--- src/rtl/spi_pkg.sv ---
// Shared definitions for the SPI byte sequencer: byte width, default FIFO
// depth and watchdog limit, and the sequencer FSM state encoding.
package spi_pkg;

  localparam int SPI_BYTE_W      = 8;
  localparam int SEQ_DEPTH_DEF   = 16;
  localparam int SEQ_TIMEOUT_DEF = 4096;

  typedef enum logic [1:0] {
    IDLE   = 2'd0,
    ISSUE  = 2'd1,
    ACCEPT = 2'd2,
    RECV   = 2'd3
  } seq_state_t;

endpackage

--- src/rtl/spi_byte_sequencer_if.sv ---
// Byte-level handshake between the sequencer (master) and the synchronized
// SPI controller (slave). Signal names follow the sequencer's view.
interface spi_byte_sequencer_if;
  import spi_pkg::*;

  logic [SPI_BYTE_W-1:0] o_spi_tx;
  logic                  o_spi_tx_valid;
  logic                  i_spi_ready;
  logic [SPI_BYTE_W-1:0] i_spi_rx;
  logic                  i_spi_rx_valid;

  modport master (
    output o_spi_tx, o_spi_tx_valid,
    input  i_spi_ready, i_spi_rx, i_spi_rx_valid
  );

  modport slave (
    input  o_spi_tx, o_spi_tx_valid,
    output i_spi_ready, i_spi_rx, i_spi_rx_valid
  );

endinterface

--- src/rtl/spi_sync_fifo.sv ---
// Single-clock FIFO with first-word-fall-through output. Full/empty come
// from a separate occupancy count; pointers wrap naturally (DEPTH is a
// power of two). A flush empties the FIFO and drops any same-cycle write.
module spi_sync_fifo #(
  parameter int WIDTH = 8,
  parameter int DEPTH = 16
) (
  input  logic                     i_clk,
  input  logic                     i_rst_n,
  input  logic                     i_flush,
  input  logic [WIDTH-1:0]         i_wr_data,
  input  logic                     i_wr_en,
  input  logic                     i_rd_en,
  output logic [WIDTH-1:0]         o_rd_data,
  output logic                     o_full,
  output logic                     o_empty,
  output logic [$clog2(DEPTH):0]   o_count
);

  localparam int            AW       = $clog2(DEPTH);
  localparam logic [AW:0]   FULL_CNT = (AW+1)'(DEPTH);

  logic [WIDTH-1:0] mem_q [DEPTH];
  logic [AW-1:0]    wptr_q, wptr_d;
  logic [AW-1:0]    rptr_q, rptr_d;
  logic [AW:0]      count_q, count_d;
  logic             full_q, full_d;
  logic             empty_q, empty_d;
  logic             do_wr, do_rd;

  // Next pointer/count state; flags are precomputed so they come out of flops
  always_comb begin
    do_wr   = i_wr_en && !full_q && !i_flush;
    do_rd   = i_rd_en && !empty_q && !i_flush;
    wptr_d  = wptr_q;
    rptr_d  = rptr_q;
    count_d = count_q;
    if (i_flush) begin
      rptr_d  = wptr_q;
      count_d = '0;
    end else begin
      if (do_wr) wptr_d = wptr_q + 1'b1;
      if (do_rd) rptr_d = rptr_q + 1'b1;
      case ({do_wr, do_rd})
        2'b10:   count_d = count_q + 1'b1;
        2'b01:   count_d = count_q - 1'b1;
        default: count_d = count_q;
      endcase
    end
    full_d  = (count_d == FULL_CNT);
    empty_d = (count_d == '0);
  end

  // Control state register
  always_ff @(posedge i_clk) begin
    if (!i_rst_n) begin
      wptr_q  <= '0;
      rptr_q  <= '0;
      count_q <= '0;
      full_q  <= 1'b0;
      empty_q <= 1'b1;
    end else begin
      wptr_q  <= wptr_d;
      rptr_q  <= rptr_d;
      count_q <= count_d;
      full_q  <= full_d;
      empty_q <= empty_d;
    end
  end

  // Storage array; contents need no reset because the head is masked when empty
  always_ff @(posedge i_clk) begin
    if (do_wr) mem_q[wptr_q] <= i_wr_data;
  end

  assign o_rd_data = empty_q ? '0 : mem_q[rptr_q];
  assign o_full    = full_q;
  assign o_empty   = empty_q;
  assign o_count   = count_q;

endmodule

--- src/rtl/spi_byte_sequencer.sv ---
// Host-side byte sequencer in front of the synchronized SPI controller.
// Bytes queued in the TX FIFO are issued one at a time over the controller
// handshake; returned bytes are collected in the RX FIFO.
// Optional build macro SPI_BYTE_SEQUENCER_TIMEOUT_EN adds a per-byte watchdog
// that aborts a stuck transfer, flushes the TX FIFO and raises o_timeout.
module spi_byte_sequencer
  import spi_pkg::*;
#(
  parameter int DEPTH          = SEQ_DEPTH_DEF,
  parameter int TIMEOUT_CYCLES = SEQ_TIMEOUT_DEF
) (
  input  logic                    i_clk,
  input  logic                    i_rst_n,
  input  logic [SPI_BYTE_W-1:0]   i_wr_data,
  input  logic                    i_wr_en,
  output logic                    o_tx_full,
  input  logic                    i_go,
  output logic                    o_busy,
  output logic [SPI_BYTE_W-1:0]   o_rd_data,
  input  logic                    i_rd_en,
  output logic                    o_rx_empty,
  output logic [$clog2(DEPTH):0]  o_rx_count,
  output logic                    o_timeout,
  spi_byte_sequencer_if.master    spi
);

  localparam int CW = $clog2(DEPTH) + 1;

  seq_state_t            state_q, state_d;
  logic [SPI_BYTE_W-1:0] spi_tx_q, spi_tx_d;
  logic                  spi_tx_valid_q, spi_tx_valid_d;
  logic                  busy_q, busy_d;

  logic [SPI_BYTE_W-1:0] tx_head;
  logic                  tx_pop, tx_flush, tx_empty, tx_full;
  logic [CW-1:0]         tx_count_unused;
  logic                  rx_push, rx_full, rx_empty;
  logic [CW-1:0]         rx_count;

`ifdef SPI_BYTE_SEQUENCER_TIMEOUT_EN
  localparam int           TW       = $clog2(TIMEOUT_CYCLES) + 1;
  localparam logic [TW-1:0] TMR_LAST = TW'(TIMEOUT_CYCLES - 1);
  logic [TW-1:0] tmr_q, tmr_d;
  logic          timeout_q, timeout_d;
`else
  localparam int unused_timeout_cycles = TIMEOUT_CYCLES;
`endif

  spi_sync_fifo #(.WIDTH(SPI_BYTE_W), .DEPTH(DEPTH)) u_tx_fifo (
    .i_clk     (i_clk),
    .i_rst_n   (i_rst_n),
    .i_flush   (tx_flush),
    .i_wr_data (i_wr_data),
    .i_wr_en   (i_wr_en),
    .i_rd_en   (tx_pop),
    .o_rd_data (tx_head),
    .o_full    (tx_full),
    .o_empty   (tx_empty),
    .o_count   (tx_count_unused)
  );

  spi_sync_fifo #(.WIDTH(SPI_BYTE_W), .DEPTH(DEPTH)) u_rx_fifo (
    .i_clk     (i_clk),
    .i_rst_n   (i_rst_n),
    .i_flush   (1'b0),
    .i_wr_data (spi.i_spi_rx),
    .i_wr_en   (rx_push),
    .i_rd_en   (i_rd_en),
    .o_rd_data (o_rd_data),
    .o_full    (rx_full),
    .o_empty   (rx_empty),
    .o_count   (rx_count)
  );

  // Sequencer next-state logic: issue a byte only when the RX FIFO has room
  // for its reply, so a returned byte can never be lost
  always_comb begin
    state_d        = state_q;
    spi_tx_d       = spi_tx_q;
    spi_tx_valid_d = spi_tx_valid_q;
    tx_pop         = 1'b0;
    tx_flush       = 1'b0;
    rx_push        = 1'b0;
`ifdef SPI_BYTE_SEQUENCER_TIMEOUT_EN
    tmr_d          = tmr_q;
    timeout_d      = timeout_q;
`endif
    case (state_q)
      IDLE: begin
        if (i_go) begin
`ifdef SPI_BYTE_SEQUENCER_TIMEOUT_EN
          timeout_d = 1'b0;
`endif
          if (!tx_empty) state_d = ISSUE;
        end
      end
      ISSUE: begin
        if (spi.i_spi_ready && !rx_full) begin
          tx_pop         = 1'b1;
          spi_tx_d       = tx_head;
          spi_tx_valid_d = 1'b1;
          state_d        = ACCEPT;
`ifdef SPI_BYTE_SEQUENCER_TIMEOUT_EN
          tmr_d          = '0;
`endif
        end
      end
      ACCEPT: begin
        // ready dropping is the controller's acknowledgement of the byte
        if (!spi.i_spi_ready) begin
          spi_tx_valid_d = 1'b0;
          state_d        = RECV;
        end
      end
      RECV: begin
        if (spi.i_spi_rx_valid) begin
          rx_push = 1'b1;
          state_d = tx_empty ? IDLE : ISSUE;
        end
      end
      default: state_d = IDLE;
    endcase
`ifdef SPI_BYTE_SEQUENCER_TIMEOUT_EN
    if ((state_q == ACCEPT) || (state_q == RECV)) begin
      tmr_d = tmr_q + 1'b1;
      if (tmr_q == TMR_LAST) begin
        timeout_d      = 1'b1;
        spi_tx_valid_d = 1'b0;
        tx_flush       = 1'b1;
        rx_push        = 1'b0;
        state_d        = IDLE;
      end
    end
`endif
    busy_d = (state_d != IDLE);
  end

  // Sequencer registers; o_spi_tx is reset too so the controller sees a clean zero
  always_ff @(posedge i_clk) begin
    if (!i_rst_n) begin
      state_q        <= IDLE;
      spi_tx_q       <= '0;
      spi_tx_valid_q <= 1'b0;
      busy_q         <= 1'b0;
    end else begin
      state_q        <= state_d;
      spi_tx_q       <= spi_tx_d;
      spi_tx_valid_q <= spi_tx_valid_d;
      busy_q         <= busy_d;
    end
  end

`ifdef SPI_BYTE_SEQUENCER_TIMEOUT_EN
  // Watchdog counter and sticky timeout flag
  always_ff @(posedge i_clk) begin
    if (!i_rst_n) begin
      tmr_q     <= '0;
      timeout_q <= 1'b0;
    end else begin
      tmr_q     <= tmr_d;
      timeout_q <= timeout_d;
    end
  end
  assign o_timeout = timeout_q;
`else
  assign o_timeout = 1'b0;
`endif

  assign spi.o_spi_tx       = spi_tx_q;
  assign spi.o_spi_tx_valid = spi_tx_valid_q;
  assign o_busy             = busy_q;
  assign o_tx_full          = tx_full;
  assign o_rx_empty         = rx_empty;
  assign o_rx_count         = rx_count;

endmodule

--- src/flat_wrapper.sv ---
// flat-port wrapper written by rule: the top's interface ports become plain ports
module spi_byte_sequencer_flat import spi_pkg::*;
#(
  parameter int DEPTH          = SEQ_DEPTH_DEF,
  parameter int TIMEOUT_CYCLES = SEQ_TIMEOUT_DEF
)
  (i_clk, i_rst_n, i_wr_data, i_wr_en, o_tx_full, i_go, o_busy, o_rd_data, i_rd_en, o_rx_empty, o_rx_count, o_timeout, spi_o_spi_tx, spi_o_spi_tx_valid, spi_i_spi_ready, spi_i_spi_rx, spi_i_spi_rx_valid);
  spi_byte_sequencer_if spi_i ();
  input  logic i_clk;
  input  logic i_rst_n;
  input  logic [SPI_BYTE_W-1:0] i_wr_data;
  input  logic i_wr_en;
  output logic o_tx_full;
  input  logic i_go;
  output logic o_busy;
  output logic [SPI_BYTE_W-1:0] o_rd_data;
  input  logic i_rd_en;
  output logic o_rx_empty;
  output logic [$clog2(DEPTH):0] o_rx_count;
  output logic o_timeout;
  output wire logic [$bits(spi_i.o_spi_tx)-1:0] spi_o_spi_tx;
  output wire logic [$bits(spi_i.o_spi_tx_valid)-1:0] spi_o_spi_tx_valid;
  input wire logic [$bits(spi_i.i_spi_ready)-1:0] spi_i_spi_ready;
  input wire logic [$bits(spi_i.i_spi_rx)-1:0] spi_i_spi_rx;
  input wire logic [$bits(spi_i.i_spi_rx_valid)-1:0] spi_i_spi_rx_valid;
  assign spi_o_spi_tx = spi_i.o_spi_tx;
  assign spi_o_spi_tx_valid = spi_i.o_spi_tx_valid;
  assign spi_i.i_spi_ready = spi_i_spi_ready;
  assign spi_i.i_spi_rx = spi_i_spi_rx;
  assign spi_i.i_spi_rx_valid = spi_i_spi_rx_valid;
  spi_byte_sequencer #(.DEPTH(DEPTH), .TIMEOUT_CYCLES(TIMEOUT_CYCLES)) u_core (.i_clk(i_clk), .i_rst_n(i_rst_n), .i_wr_data(i_wr_data), .i_wr_en(i_wr_en), .o_tx_full(o_tx_full), .i_go(i_go), .o_busy(o_busy), .o_rd_data(o_rd_data), .i_rd_en(i_rd_en), .o_rx_empty(o_rx_empty), .o_rx_count(o_rx_count), .o_timeout(o_timeout), .spi(spi_i));
endmodule
--- config.mk ---
export PLATFORM = asap7
export DESIGN_NAME = spi_byte_sequencer_flat
export DESIGN_NICKNAME = d
export VERILOG_FILES = /design/src/rtl/spi_pkg.sv /design/src/rtl/spi_byte_sequencer_if.sv /design/src/rtl/spi_sync_fifo.sv /design/src/rtl/spi_byte_sequencer.sv /design/src/flat_wrapper.sv
export SDC_FILE = /design/constraint.sdc
export NUM_CORES = 1
export LEC_CHECK = 0
export BUFFER_PORTS_ARGS = -buffer_cell BUFx3_ASAP7_75t_R
export CAP_MARGIN = 20
export CORE_ASPECT_RATIO = 0.6
export CORE_MARGIN = 3
export CORE_UTILIZATION = 40
export CORNER = WC
export CTS_BUF_LIST = BUFx8_ASAP7_75t_R
export DETAILED_ROUTE_END_ITERATION = 16
export GPL_TIMING_DRIVEN = 0
export PLACE_DENSITY = 0.64
export SLEW_MARGIN = 25
export SYNTH_ARGS = -nofsm -noshare
export SYNTH_HDL_FRONTEND = slang
export SYNTH_HIERARCHICAL = 1
export SYNTH_MINIMUM_KEEP_SIZE = 0
export SYNTH_SLANG_ARGS = --single-unit
--- constraint.sdc ---
# times in ps, capacitances in fF
create_clock -name i_clk -period 610 [get_ports i_clk]
set_clock_uncertainty 20 [all_clocks]
set_input_delay 61 -clock i_clk [delete_from_list [all_inputs] [get_ports i_clk]]
set_output_delay 61 -clock i_clk [all_outputs]
set_load 0.5 [all_outputs]
==> results.cfg, run 1 <==
[outcome]
status = finished with violations
violations = setup timing

[detailed_routing]
via_per_inst = 7.77
wl_m4_um = 890
wl_per_cell_um = 2.71
drc = 0
topRoutingLayerUsed = M6
drt-initial-drc-count = 378
firstDrtPassIters = 4
wirelength_um = 5620
m2_length_um = 2560
drtAntennaViolNets = 0
num_vias = 16100
dr_wl_m3_um = 2050

[setup_path]
startpoint_type = flip-flop
cp.required_ps = 529
crit_type = flip-flop to output port
crit_arrival_ps = 556
critPathMaxFanout = 5
r2r-start = u_core/state_q[1]
reg2reg_slack_ps = -7
cp-end-kind = output port

[clock_tree]
cts_buffers = 38
clk_latency_ps = 116
cts_buffer_depth = 3
htree_levels = 2
path_clk_slew_ps = 22
tritoncts = done
cts.sinks = 306
cts_root_buf = BUFx8

[power_and_ir_drop]
p_sw_frac = 0.232
combPwrFrac = 0.106
p_leak_nw = 3530
total_power_mw = 0.946
p_seq_frac = 0.534
p_per_area_mw_per_mm2 = 3900
clockPowerShare = 0.360
p_sw_mw = 0.219
p_int_mw = 0.723
ir_worst_vdd_mv = 1.28

[global_route]
grt_use_total = 0.0744
grt_pass1_wl_um = 8160
grt_pass1_vias = 13800
grt-ovfl-total = 0
grt_max_degree = 12

[cells_and_area]
final_nets = 1916
areaGrowthSynthToFinish_pct = 10.7
fillers = 2715
final_cell_count_no_fill = 2071
fin_util = 0.451
final_cell_area_sq_um = 243
num_antenna_cells = 0
drive_gt1_frac = 0.386

[synth]
synth_seq_area_share = 0.407
synth_comb_area_leader = simple AND/OR/NAND/NOR gates
avgSynthCellArea_sq_um = 0.126
ys_types = 38
synthCells = 1733
ys_warn_count = 35
synth_fa_ha_area_frac = 0.00186
synth_compound_area_frac = 0.235
netlist_area_sq_um = 219
synth-xor-area-share = 0.00951
ys_ff_latch = 306
synthArstFlopShare = 0
ys.flop_type = DFFHQNx1
synthSimpleGateAreaFrac = 0.251

[placement]
dp_hpwl_um = 4080
dpl_cell_area_sq_um = 229
place_ws_ps = -57.6
io_buffers = 46
gp_congestion = 0.598
dp_cells = 1955

[min_path]
hold_start = i_rst_n
hold_path.class = primary input to flip-flop

[timing]
drv_slew = 0
hold_viol_final = 0
period_share = 1.04
worstMarginPinSlew_ps = 177
min_period_ps = 637
fmax_ghz = 1.57
relSlewSlack = 0.446
rsz0062_at_grt = yes
setup_viol = 10
fin_ws_ps = -27.0

[floorplan]
io_pins = 49
die_h_um = 24.1
rows = 66
die_w_um = 36.2
dieArea_sq_um = 874
start_util = 0.407
core_area_sq_um = 538

[flow_run]
cap_violations = 0
cells by family (layout without fill, tap and decap cells):
group                      count (synthesis)  count (layout)
AOI/OAI and AO/OA                        488             488
xor gates and xnor gates                  13              13
adders and majority gates                  2               2
buffers and inverters                    313             475
DFF                                      306             306
other                                      1              11
and+or+nand+nor                          610             610
state kept, by name, summed over array words and instances, names as in the netlist, named ones only:
signal	cells
u_core/u_tx_fifo/o_count	5
u_core/u_tx_fifo/wptr_q	4
u_core/u_rx_fifo/rptr_q	4
u_core/u_rx_fifo/o_empty	1
u_core/u_tx_fifo/o_full	1
u_core/u_rx_fifo/o_count	5
u_core/u_rx_fifo/wptr_q	4
u_core/u_rx_fifo/o_full	1
u_core/u_tx_fifo/rptr_q	4
u_core/o_busy	1
u_core/spi.o_spi_tx	8
u_core/u_tx_fifo/mem_q	128
u_core/state_q	2
u_core/u_rx_fifo/mem_q	128
u_core/spi.o_spi_tx_valid	1
u_core/u_tx_fifo/o_empty	1
worst max-delay path: stages (launching register included):
cell	delay, ps
DFFHQNx1	105
BUFx3	52
BUFx6f	32
OA211x2	52
OR3x1	63
OA211x2	66
OA21x2	38
BUFx3	27
through the flow:
step / setup TNS (ps) / hold slack [ps]
2_1_floorplan: -12.8 / 43.9
3_3_place_gp: -159 / 76.7
3_5_place_dp: -198 / 76.8
4_1_cts: -143 / 3.63
5_1_grt: -285 / 4.96
6_report: -155 / 11.1
power groups by stage:
stage | logic (mW) | registers, mW | clock network, mW
after global routing | 0.105 | 0.505 | 0.361
after CTS | 0.0987 | 0.505 | 0.343
final | 0.101 | 0.505 | 0.340
after global placement | 0.0933 | 0.520 | 0
after floorplan | 0.0734 | 0.519 | 0
after detailed placement | 0.0936 | 0.520 | 0
synth_stat cells (all sizes together), types with 2 or more instances:
library cell | n | area (sq um)
AND4 | 9 | 0.933
OR4 | 13 | 1.43
NAND2 | 307 | 27.0
OR5 | 5 | 0.627
XNOR2 | 13 | 2.08
OA31 | 2 | 0.437
OR2 | 22 | 1.92
AO21 | 116 | 10.1
OA21 | 195 | 19.9
AND2 | 33 | 2.97
OA211 | 144 | 16.8
DFFHQN | 306 | 89.2
INV | 170 | 7.49
OAI21 | 20 | 2.33
FA | 2 | 0.408
OR3 | 70 | 6.12
AOI21 | 6 | 0.700
NAND3 | 6 | 0.962
AO31 | 4 | 0.933
BUF | 143 | 13.4
NOR3 | 2 | 0.321
AND5 | 2 | 0.233
NOR2 | 97 | 8.72
AND3 | 44 | 3.85
cells in the final DEF, fill, tap and decap left out, types with 31 or more instances in the layout:
| master | netlist | layout |
|---|---|---|
| BUFx2 | 79 | 121 |
| OA211x2 | 144 | 144 |
| NOR2x1 | 93 | 92 |
| INVx1 | 166 | 173 |
| OA21x2 | 195 | 195 |
| AO21x1 | 116 | 116 |
| BUFx3 | 33 | 89 |
| BUFx8 | 0 | 40 |
| OR3x1 | 70 | 70 |
| AND3x1 | 44 | 42 |
| DFFHQNx1 | 306 | 306 |
| AND2x2 | 32 | 31 |
| NAND2x1 | 305 | 305 |
what timing repair did:
| action | in CTS | in global routing |
|---|---|---|
| hold buffers | 37 | 0 |
| setup buffers | 15 | 9 |
| pin swaps | 16 | 21 |
| cloned | 1 | 1 |
| endpoints found under the setup margin | 14 | 11 |
| endpoints found under the hold margin | 103 | 0 |
| resized for setup | 35 | 8 |
final timing paths:
path | cells after the start | endpoint
worst max-delay path | 7 | o_rd_data[2]
worst min-delay path | 3 | u_core/u_tx_fifo/rptr_q[0]
worst max register to register | 12 | u_core/u_tx_fifo/o_empty
worst min register to register | 2 | u_core/u_rx_fifo/mem_q[2][1]
cell type report:
class / count / area (sq um) / share of cell area
clock inverters: 14 / 0.729 / 0.00300
plain buffers: 142 / 14.6 / 0.0601
tie cells: 11 / 0.481 / 0.00198
clock buffers: 40 / 7.00 / 0.0288
multi-input cells: 1113 / 109 / 0.451
flip-flops and latches: 306 / 89.2 / 0.368
well taps: 166 / 4.84 / 0.0199
inverters: 170 / 7.63 / 0.0314
repair buffers: 109 / 8.82 / 0.0363
metal layers:
metal | track usage | up-vias
M1 | - | 6025
M2 | 0.209 | 8720
M3 | 0.110 | 1214
M4 | 0.0367 | 130
M5 | 0.0108 | 8
M6 | 0 | 0
M7 | 0 | -
(Power assumes the default switching activity.)
==> run 2: changes to the inputs <==
--- a/config.mk
+++ b/config.mk
@@ -5,6 +5,7 @@
 export SDC_FILE = /design/constraint.sdc
 export NUM_CORES = 1
 export LEC_CHECK = 0
+export ABC_AREA = 1
 export BUFFER_PORTS_ARGS = -buffer_cell BUFx3_ASAP7_75t_R
 export CAP_MARGIN = 20
 export CORE_ASPECT_RATIO = 0.6
==> results.cfg, run 2 <==
[outcome]
status = finished, final reports clean

[placement]
dp_hpwl_um = 4040
io_buffers = 47
gp_congestion = 0.608
dpl_cell_area_sq_um = 222

[global_route]
grt_max_degree = 13
grt-ovfl-total = 0
grt_pass1_wl_um = 8020
grt_pass1_vias = 13600
grt_use_total = 0.0755

[synth]
synthCells = 1660
synthArstFlopShare = 0
ys_types = 36
ys.flop_type = DFFHQNx1
yosysMostFrequentCell = AO21x1
ys_ff_latch = 306
synth_top_area_cell = DFFHQNx1
synth_commonest_cells = 441 x AO21x1, 306 x DFFHQNx1, 193 x NAND2x1, 177 x OA21x2, 112 x NOR2x1
synth_seq_area_share = 0.418
synthTopCellsByArea = DFFHQNx1 42%, AO21x1 18%, OA21x2 8.5%
avgSynthCellArea_sq_um = 0.128
synth_top_cell_area_share = 0.418
ys_warn_count = 35
netlist_area_sq_um = 213

[clock_tree]
path_clk_slew_ps = 23
clk_latency_ps = 118
cts_root_buf = BUFx8
cts_buffers = 37
cts_buffer_depth = 3
cts.sinks = 306
htree_levels = 2
tritoncts = done

[timing]
fmax_ghz = 1.66
rsz0062_at_grt = yes
period_share = 0.985
drv_slew = 0
relSlewSlack = 0.329
hold_viol_final = 0
setup_viol = 0
worstMarginPinSlew_ps = 215
min_period_ps = 601

[detailed_routing]
wl_per_cell_um = 2.80
firstDrtPassIters = 4
m2_length_um = 2500
dr_wl_m3_um = 2000
via_per_inst = 7.80
drtAntennaViolNets = 0
num_vias = 15600
drc = 0
drt-initial-drc-count = 222
wl_m4_um = 966
wirelength_um = 5600

[power_and_ir_drop]
p_leak_nw = 3490
total_power_mw = 1.01
p_per_area_mw_per_mm2 = 4260
ir_worst_vdd_mv = 1.57

[setup_path]
slowest_delay_ps = 80
cp.required_ps = 679
cp_slowest_cell = DFFHQNx1
crit_chain = INVx1 -> INVx1 -> NAND2x2 -> NOR2x2 -> BUFx12f -> NAND2x2 -> NOR2x2 -> NAND2x2 -> INVx2 -> FAx1 -> INVx1 -> BUFx2 -> AO21x1 -> AO21x1 -> AOI21x1 -> NAND2x1 -> NOR3x1
worst-path-buf-inv = 6
crit_type = flip-flop to flip-flop
startpoint_type = flip-flop
critPathMaxFanout = 4
cp-end-kind = flip-flop
path_delay_family = simple AND/OR/NAND/NOR gates
crit_arrival_ps = 670

[floorplan]
io_pins = 49
rows = 65
core_area_sq_um = 522
dieArea_sq_um = 855
start_util = 0.408
die_w_um = 35.8
die_h_um = 23.9

[flow_run]
cap_violations = 0

[cells_and_area]
drive_gt1_frac = 0.294
final_nets = 1843
fillers = 2591
regArea_sq_um = 89.2
num_antenna_cells = 0
areaGrowthSynthToFinish_pct = 11.6
final_cell_mix = 441 x AO21x1, 305 x DFFHQNx1, 193 x NAND2x1, 177 x OA21x2, 112 x NOR2x1
multiInputGateArea_sq_um = 105
final_common_cell = AO21x1
final_cell_area_sq_um = 238

[min_path]
hold_path.class = primary input to flip-flop
## run 2: path summary, 6_finish.rpt
kind	from	endpoint	slack, ps	cells past startpoint
worst max-delay path	u_core/u_rx_fifo/o_full	u_core/u_tx_fifo/o_full	9	17
worst max register to register	u_core/u_rx_fifo/o_full	u_core/u_tx_fifo/o_full	9	17
worst min-delay path	i_wr_data[1]	u_core/u_tx_fifo/mem_q[14][1]	10	5
worst min register to register	u_core/u_rx_fifo/mem_q[3][4]	u_core/u_rx_fifo/mem_q[3][4]	76	2
## run 2: cells by family (layout without fill, tap and decap cells)
family                   after synthesis  count (layout)  synth area share
AO/OA/AOI/OAI                        700             700             0.312
AND/OR/NAND/NOR                      406             406             0.176
flip-flops                           306             306             0.418
buffers and inverters                241             413            0.0888
XOR/XNOR                               4               4           0.00315
adder cells (fa/ha/maj)                2               2           0.00191
other                                  1               7          0.000205
## run 2: through the flow
| step | TNS, ps | utilization | hold slack (ps) | instances | worst slack, ps |
|---|---|---|---|---|---|
| 2_1_floorplan | -54.0 | - | 44.9 | 1666 | -21.1 |
| 3_3_place_gp | -196 | 0.426 | 75.6 | 1876 | -71.6 |
| 3_5_place_dp | -227 | 0.426 | 75.4 | 1876 | -79.1 |
| 4_1_cts | 0 | 0.450 | 4.86 | 1981 | 0.102 |
| 5_1_grt | -20.3 | 0.456 | 6.92 | 2001 | -12.0 |
| 6_report | 0 | 0.456 | 9.99 | 2001 | 9.04 |
## run 2: power by group
group / total, mW / switching, mW / internal, mW
combinational: 0.118 / 0.0562 / 0.0594
sequential: 0.523 / 0.0159 / 0.506
clock: 0.371 / 0.168 / 0.204
total: 1.01 / 0.240 / 0.769
## run 2: cell type report
type	count	area share
clock buffer	46	0.0338
multi-input combinational	1112	0.441
tap	163	0.0200
timing repair buffer	112	0.0389
tie	7	0.00129
timing repair inverter	2	0.000429
buffer	136	0.0653
inverter	104	0.0205
sequential	306	0.375
clock inverter	13	0.00306
## run 2: repair_timing
| action | CTS | global route |
|---|---|---|
| hold buffers | 39 | 0 |
| endpoints found under the setup margin | 12 | 25 |
| setup buffers | 7 | 14 |
| cloned | 0 | 7 |
| pin swaps | 3 | 11 |
| endpoints found under the hold margin | 103 | 0 |
| gates resized for setup | 24 | 29 |
## run 2: routing by layer
layer  share of wire  GRT usage  vias up
M7                 0          0        -
M6                 0          0        0
M5             0.023     0.0126        0
M4              0.17     0.0366      122
M3              0.36      0.112     1137
M2              0.45      0.210     8505
M1                 -          -     5845
## run 2: tightest hold or removal path, stage by stage
cell,delay (ps)
BUFx2,23
BUFx3,28
INVx1,13
NOR2x1,15
AO21x1,27
==> run 3: changes to the inputs <==
--- a/config.mk
+++ b/config.mk
@@ -16,6 +16,7 @@
 export DETAILED_ROUTE_END_ITERATION = 16
 export GPL_TIMING_DRIVEN = 0
 export PLACE_DENSITY = 0.64
+export REMOVE_ABC_BUFFERS = 1
 export SLEW_MARGIN = 25
 export SYNTH_ARGS = -nofsm -noshare
 export SYNTH_HDL_FRONTEND = slang
==> results.cfg, run 3 (synthesis gave the netlist of run 2 again) <==
[power_and_ir_drop]
clockPowerShare = 0.359
ir_worst_vdd_mv = 1.61
total_power_mw = 0.988
p_sw_frac = 0.236
p_sw_mw = 0.233
combPwrFrac = 0.110
p_seq_frac = 0.531
p_int_mw = 0.751
p_leak_nw = 3330
p_per_area_mw_per_mm2 = 4280

[detailed_routing]
firstDrtPassIters = 4
wl_per_cell_um = 2.42
drtAntennaViolNets = 0
wirelength_um = 4650
via_per_inst = 7.59
drt-initial-drc-count = 216
drc = 0
num_vias = 14600

[cells_and_area]
final_nets = 1757
num_antenna_cells = 0
fin_util = 0.442
areaGrowthSynthToFinish_pct = 8.21
final_common_cell = AO21x1
drive_gt1_frac = 0.262
final_cell_mix = 441 x AO21x1, 301 x DFFHQNx1, 193 x NAND2x1, 177 x OA21x2, 113 x NOR2x1

[timing]
period_share = 1.01
min_period_ps = 616
relSlewSlack = 0.295
worstMarginPinSlew_ps = 226
hold_viol_final = 0
drv_slew = 0
fmax_ghz = 1.62
fin_ws_ps = -5.81
rsz0062_at_grt = yes
setup_viol = 8

[setup_path]
path_delay_family = compound AO/OA/AOI/OAI gates
crit_chain = BUFx12f -> BUFx16f -> BUFx6f -> AO21x1 -> AO21x1 -> AO21x1 -> AO21x1 -> AOI21x1 -> BUFx3
cp.required_ps = 529
worst-path-buf-inv = 4
crit_type = flip-flop to output port
crit_top_cell = AO21x1
slowest_delay_ps = 116
critPathMaxFanout = 6
startpoint_type = flip-flop
r2r-start = u_core/state_q[0]
cp-end-kind = output port
crit_arrival_ps = 535
cp_slowest_cell = DFFHQNx3

[global_route]
grt-ovfl-total = 0
grt_pass1_wl_um = 6960
grt_use_total = 0.0632
grt_pass1_vias = 12600
grt_max_degree = 32

[placement]
io_buffers = 47
dp_hpwl_um = 2930
gp_congestion = 0.537

[clock_tree]
htree_levels = 2
cts.sinks = 306
clk_latency_ps = 117
path_clk_slew_ps = 23
cts_buffer_depth = 3
tritoncts = done
cts_root_buf = BUFx8
cts_buffers = 37

[floorplan]
die_w_um = 35.8
dieArea_sq_um = 855
start_util = 0.408
core_area_sq_um = 522
rows = 65
io_pins = 49
die_h_um = 23.9

[flow_run]
cap_violations = 0

[outcome]
violations = setup timing
status = finished with violations

[min_path]
hold_start = spi_i_spi_rx[0]
hold_path.class = primary input to flip-flop
-- run 3: cell count changes in the layout (fill, tap and decap cells not counted), sizes merged --
cell  delta
BUF     -90
INV      +7
NOR2     +1
-- run 3: layout make-up --
class | count | area, sq um
multi-input combinational | 1113 | 105
fill | 2548 | 291
clock buffer | 42 | 7.35
timing repair inverter | 1 | 0.117
tap | 163 | 4.75
inverter | 104 | 5.13
clock inverter | 21 | 1.06
sequential | 306 | 89.3
tie | 7 | 0.306
timing repair buffer | 162 | 17.5
-- run 3: per-layer routing --
metal / GRT usage / up-vias / routed length (um)
M7: 0 / - / 0
M6: 0 / 0 / 0
M5: 0.0140 / 0 / 140
M4: 0.0170 / 95 / 464
M3: 0.103 / 791 / 1840
M2: 0.175 / 7997 / 2210
M1: - / 5676 / -
-- run 3: what timing repair did --
action | in CTS | in global routing
pin swaps | 9 | 9
hold endpoints to repair | 248 | 0
gates resized for setup | 22 | 3
endpoints found under the setup margin | 27 | 33
setup buffers | 20 | 7
gates cloned | 9 | 0
hold buffers | 21 | 0
-- run 3: metrics by stage --
stage	setup TNS [ps]	setup slack, ps	hold slack, ps	cell area [sq um]	cells
after floorplan	-5287	-326	41.5	199	1529
after global placement	-11436	-687	75.7	208	1739
after detailed placement	-453	-115	75.7	214	1773
after CTS	-71.2	-11.0	0.375	227	1886
after global routing	-200	-26.4	0.0979	231	1919
final	-31.1	-5.81	7.40	231	1919
-- run 3: worst paths after layout --
| kind | endpoint | cells past startpoint | slack, ps |
|---|---|---|---|
| setup / recovery | o_rd_data[7] | 9 | -6 |
| hold / removal | u_core/u_rx_fifo/mem_q[12][0] | 3 | 7 |
| setup reg to reg | u_core/u_rx_fifo/mem_q[1][6] | 11 | 18 |
| hold reg to reg | u_core/u_rx_fifo/mem_q[1][5] | 2 | 77 |
-- run 3: power by group through the flow --
stage	Clock, mW	Sequential, mW	Combinational, mW
detailed placement	0	0.539	0.104
finish	0.355	0.524	0.108
CTS	0.359	0.524	0.107
global placement	0	0.540	0.0995
global route	0.377	0.526	0.114
floorplan	0	0.538	0.0800
-- run 3: tightest hold or removal path: cells and delay by family --
kind,cells,cell delay [ps]
compound gates,1,38
buf+inv,2,63
